$ cat src/rtl/sync_fifo.sv
// sync_fifo: single-clock FIFO with occupancy count, almost-full/almost-empty
// thresholds and sticky overflow/underflow flags.
// Read mode is selected at compile time by SYNC_FIFO_FWFT_EN:
//   defined   -> first-word-fall-through (rd_data shows the head word)
//   undefined -> registered read, 1-cycle latency, rd_valid pulses
module sync_fifo #(
    parameter int unsigned DATA_WIDTH    = 8,
    parameter int unsigned PTR_WIDTH     = 4,
    parameter int unsigned AFULL_THRESH  = 12,
    parameter int unsigned AEMPTY_THRESH = 2
) (
    input  logic                  aclk,
    input  logic                  aresetn,
    input  logic                  wr_en,
    input  logic [DATA_WIDTH-1:0] wr_data,
    input  logic                  rd_en,
    output logic [DATA_WIDTH-1:0] rd_data,
    output logic                  rd_valid,
    output logic                  full,
    output logic                  empty,
    output logic                  almost_full,
    output logic                  almost_empty,
    output logic [PTR_WIDTH:0]    count,
    input  logic                  clr_err,
    output logic                  oflow,
    output logic                  uflow
);

    localparam int unsigned DEPTH = 2 ** PTR_WIDTH;

    localparam logic [PTR_WIDTH:0]   DEPTH_CNT  = (PTR_WIDTH+1)'(DEPTH);
    localparam logic [PTR_WIDTH:0]   AFULL_CNT  = (PTR_WIDTH+1)'(AFULL_THRESH);
    localparam logic [PTR_WIDTH:0]   AEMPTY_CNT = (PTR_WIDTH+1)'(AEMPTY_THRESH);
    localparam logic [PTR_WIDTH:0]   CNT_ONE    = (PTR_WIDTH+1)'(1);
    localparam logic [PTR_WIDTH-1:0] PTR_ONE    = PTR_WIDTH'(1);

    logic [DATA_WIDTH-1:0] mem [DEPTH];
    logic [PTR_WIDTH-1:0]  wr_ptr;
    logic [PTR_WIDTH-1:0]  rd_ptr;
    logic                  wr_accept;
    logic                  rd_accept;

    // Status flags decode only the registered count, never the requests.
    always_comb begin
        full         = (count == DEPTH_CNT);
        empty        = (count == '0);
        almost_full  = (count >= AFULL_CNT);
        almost_empty = (count <= AEMPTY_CNT);
        wr_accept    = wr_en && !full;
        rd_accept    = rd_en && !empty;
    end

    // Storage is deliberately left without reset.
    always_ff @(posedge aclk) begin
        if (wr_accept) begin
            mem[wr_ptr] <= wr_data;
        end
    end

    // Pointers wrap naturally; count tracks net occupancy change.
    always_ff @(posedge aclk or negedge aresetn) begin
        if (!aresetn) begin
            wr_ptr <= '0;
            rd_ptr <= '0;
            count  <= '0;
        end else begin
            if (wr_accept) begin
                wr_ptr <= wr_ptr + PTR_ONE;
            end
            if (rd_accept) begin
                rd_ptr <= rd_ptr + PTR_ONE;
            end
            if (wr_accept && !rd_accept) begin
                count <= count + CNT_ONE;
            end else if (rd_accept && !wr_accept) begin
                count <= count - CNT_ONE;
            end
        end
    end

    // Sticky error flags; a new error in the clearing cycle takes priority.
    always_ff @(posedge aclk or negedge aresetn) begin
        if (!aresetn) begin
            oflow <= 1'b0;
            uflow <= 1'b0;
        end else begin
            if (wr_en && full) begin
                oflow <= 1'b1;
            end else if (clr_err) begin
                oflow <= 1'b0;
            end
            if (rd_en && empty) begin
                uflow <= 1'b1;
            end else if (clr_err) begin
                uflow <= 1'b0;
            end
        end
    end

`ifdef SYNC_FIFO_FWFT_EN
    // Head word is presented directly; rd_en acts as the pop.
    always_comb begin
        rd_data  = mem[rd_ptr];
        rd_valid = !empty;
    end
`else
    // Registered read: data loaded on the accepting edge, valid pulses once.
    always_ff @(posedge aclk or negedge aresetn) begin
        if (!aresetn) begin
            rd_data  <= '0;
            rd_valid <= 1'b0;
        end else begin
            rd_valid <= rd_accept;
            if (rd_accept) begin
                rd_data <= mem[rd_ptr];
            end
        end
    end
`endif

endmodule
$ cat config.mk
export PLATFORM = ihp-sg13g2
export DESIGN_NAME = sync_fifo
export DESIGN_NICKNAME = d
export VERILOG_FILES = /design/src/rtl/sync_fifo.sv
export SDC_FILE = /design/constraint.sdc
export NUM_CORES = 1
export LEC_CHECK = 0
export ABC_CLOCK_PERIOD_IN_PS = 1700
export BUFFER_PORTS_ARGS = -buffer_cell sg13g2_buf_2
export CORE_MARGIN = 20
export CORE_UTILIZATION = 38
export CTS_CLUSTER_SIZE = 7
export DETAILED_ROUTE_END_ITERATION = 10
export HOLD_SLACK_MARGIN = 0.12
export SYNTH_ARGS = -nofsm -noshare
export SYNTH_HDL_FRONTEND = slang
export SYNTH_SLANG_ARGS = --single-unit
$ cat constraint.sdc
create_clock -name aclk -period 1.7 [get_ports aclk]
set_clock_uncertainty 0.2 [all_clocks]
set_input_delay 0.34 -clock aclk [delete_from_list [all_inputs] [get_ports aclk]]
set_output_delay 0.34 -clock aclk [all_outputs]
set_load 0.005 [all_outputs]
==> impl_metrics.ini <==
[detailed_routing]
vias = 4400
drt_pass1_iterations = 4
wirelength_um = 23600
drt-initial-drc-count = 135
postRouteAntennaNets = 0
wl_per_cell_um = 31.5
viasPerCell = 5.87
drcViolationCount = 0

[timing]
setup_viol = 0
relSlewSlack_pct = 81.5
hold_viol = 0
period_share_pct = 96.2
min_period_ns = 1.64
drv_fanout = 1
rsz0062_at_grt = true
fmax_mhz = 612
drv_slew = 0
tightest_slew_ns = 0.463

[power]
cellInternalPower_mw = 12.8
p_comb_share_pct = 26.4
sequentialPowerShare_pct = 48.7
clkPwrFrac_pct = 25.0
netSwitchingPower_mw = 3.37
ir_drop_mv = 7.93
leakagePower_nw = 1200
powerDensity_nw_per_um2 = 985
switching_share_pct = 20.8

[grt]
antenna_found_initial = 0
grt_max_degree = 17
grt_use_total_pct = 6.31
overflow = 0
grt_pass1_vias = 4916
grt_first_pass_wirelength_um = 36100

[status]
status = finished with violations
violations = fanout limit

[clock_network]
clock_latency_ns = 0.37
cts_sinks = 152
clk_path_buf_depth = 3
root_buffer = buf_8
h-tree-depth = 5
numCtsBuffers = 49
clkTransAtPathRegs_ns = 0.02
cts_tree = done

[placement]
hpwl_um = 16700
placed_area_um2 = 14400
io_buffers = 32
place.gp.congestion = 0.488

[cells_and_area]
drive_gt1_share_pct = 15.1
stdcell_area_um2 = 16400
fillers = 1796
fin_util_pct = 48.9
nets = 757
synthToLayoutAreaGrowth_pct = 26.1
antennaDiodeCount = 0

[die]
start_util_pct = 38.8
tap_cells = 0
row_count = 48
core_um2 = 33500
dieArea_um2 = 50600
die_h_um = 225
fp.dieW_um = 225
num_io_pins = 33

[critical_path]
worstPathMaxFanout = 8
worst_setup_path_start_kind = input pin
worst-setup-path-type = input pin to flop
worst_ep_arrival_time_ns = 1.68
cp_data_required_time_ns = 1.75
crit_path_end_kind = flop

[synth]
seq_area_frac_synth_pct = 57.2
ys_warn_count = 1
syn_area_um2 = 13000
synth.area.mux_share_pct = 31.8
yosys.area_share.simple_pct = 3.84
synth-compound-area-share_pct = 1.13
netlist.area_leader.share_pct = 57.2
synth_cell_types = 31
synth_xor_area_share_pct = 1.34
synth_area_leader_cell = dfrbpq_1
synth_seq_cells = 152
synth_comb_area_leader = multiplexers
syn_area_per_cell_um2 = 26.9
ys_top_cells_by_area = dfrbpq_1 (57%), mux2_1 (22%), mux4_1 (9.4%), buf_1 (1.3%), buf_2 (1.3%)
syn_inst = 483

[min_path]
hold_class = flop to flop

[run]
cap_violations = 0
-- critical path, stage by stage --
cell,delay (ns)
dlygate4sd3_1,0.35
buf_2,0.11
inv_1,0.07
a21oi_2,0.16
buf_2,0.17
nand3_1,0.15
buf_1,0.17
mux2_1,0.16
-- what timing repair did --
item                                    CTS  global route
endpoints found under the setup margin    1            69
hold buffers                             25             0
setup buffers                             0             7
pin swaps                                 0             2
endpoints found under the hold margin    69             0
cloned                                    0             0
resized for setup                         0             5
-- synth_stat cells --
| master | number |
|---|---|
| mux2_1 | 161 |
| dfrbpq_1 | 152 |
| mux4_1 | 32 |
| buf_1 | 24 |
| buf_2 | 18 |
| nand3_1 | 13 |
| buf_4 | 9 |
| nand2_1 | 8 |
| xnor2_1 | 8 |
| inv_1 | 6 |
| nor2_1 | 6 |
| o21ai_1 | 6 |
| nor2b_1 | 5 |
| and4_1 | 4 |
| buf_8 | 4 |
| xor2_1 | 4 |
| a21oi_1 | 3 |
| nand4_1 | 3 |
| a21o_1 | 2 |
| and2_1 | 2 |
| nand2b_1 | 2 |
| nor4_2 | 2 |
| a21oi_2 | 1 |
| a221oi_1 | 1 |
| a22oi_1 | 1 |
| and3_1 | 1 |
| nor3_1 | 1 |
| nor3_2 | 1 |
| nor4_1 | 1 |
| or4_1 | 1 |
| tiehi | 1 |
-- through the flow --
step	setup TNS, ns	hold WS, ns	setup slack [ns]	instances	power (mW)
6_report	0	0.115	0.0650	750	16.2
5_1_grt	-0.114	0.127	-0.0261	750	16.8
4_1_cts	0	0.120	0.00935	743	16.3
3_5_place_dp	-0.00441	0.108	-0.00288	662	12.0
3_3_place_gp	0	0.0991	0.0510	662	11.9
2_1_floorplan	0	0.0985	0.319	610	10.9
-- layer usage --
layer | GRT usage, % | vias up | wire length, um
Metal2 | 15.2 | 2031 | 12700
Metal1 | - | 2322 | -
Metal4 | 0.0259 | 2 | 262
Metal5 | 0 | - | 10
Metal3 | 10.5 | 45 | 10700
-- path summary, 6_finish.rpt --
| path | cells after the start | end | start | slack [ns] |
|---|---|---|---|---|
| max in group asynchronous | 3 | uflow | aresetn | 0.60 |
| hold / removal | 1 | mem[6][2] | mem[6][2] | 0.11 |
| hold reg to reg | 1 | mem[6][2] | mem[6][2] | 0.11 |
| setup reg to reg | 7 | mem[3][7] | count[1] | 0.11 |
| setup / recovery | 8 | mem[0][2] | wr_en | 0.06 |
| min in group asynchronous | 2 | rd_data[4] | aresetn | 0.39 |
-- power groups by stage --
stage               combinational, mW  sequential [mW]  clock, mW
finish                           4.26             7.87       4.04
global route                     4.59             8.02       4.24
CTS                              4.30             7.88       4.08
detailed placement               4.09             7.92          0
global placement                 4.00             7.86          0
floorplan                        3.30             7.58          0
-- flip-flops by register name, indices dropped and copies added, names as in the netlist --
name	cells
oflow	1
rd_valid	1
wr_ptr	4
uflow	1
count	5
rd_data	8
mem	128
rd_ptr	4
-- cells by family (layout without fill, tap and decap cells) --
logic type | after synthesis | after routing
xor+xnor | 12 | 12
other cells | 1 | 128
buf+inv | 61 | 201
flops | 152 | 152
compound gates | 14 | 14
mux | 193 | 193
simple gates | 50 | 50
-- final cells by class --
class | instances | area [um2] | area share (%)
sequential | 152 | 7450 | 45.4
multi-input combinational | 269 | 4960 | 30.3
clock buffer | 49 | 1500 | 9.17
timing repair buffer | 138 | 1480 | 9.05
tie | 128 | 929 | 5.66
clock inverter | 8 | 43.5 | 0.265
inverter | 6 | 32.7 | 0.199
-- cell usage in the layout, fill, tap and decap left out, drive strengths merged, types with 5 or more instances in the layout --
| cell | count |
|---|---|
| mux4 | 32 |
| mux2 | 161 |
| nand3 | 13 |
| inv | 14 |
| nor2 | 6 |
| nor2b | 5 |
| nand2 | 8 |
| dlygate4sd3 | 25 |
| dfrbpq | 152 |
| buf | 162 |
| o21ai | 6 |
| xnor2 | 8 |
| tiehi | 128 |
Power figures use the tool's default switching activity.
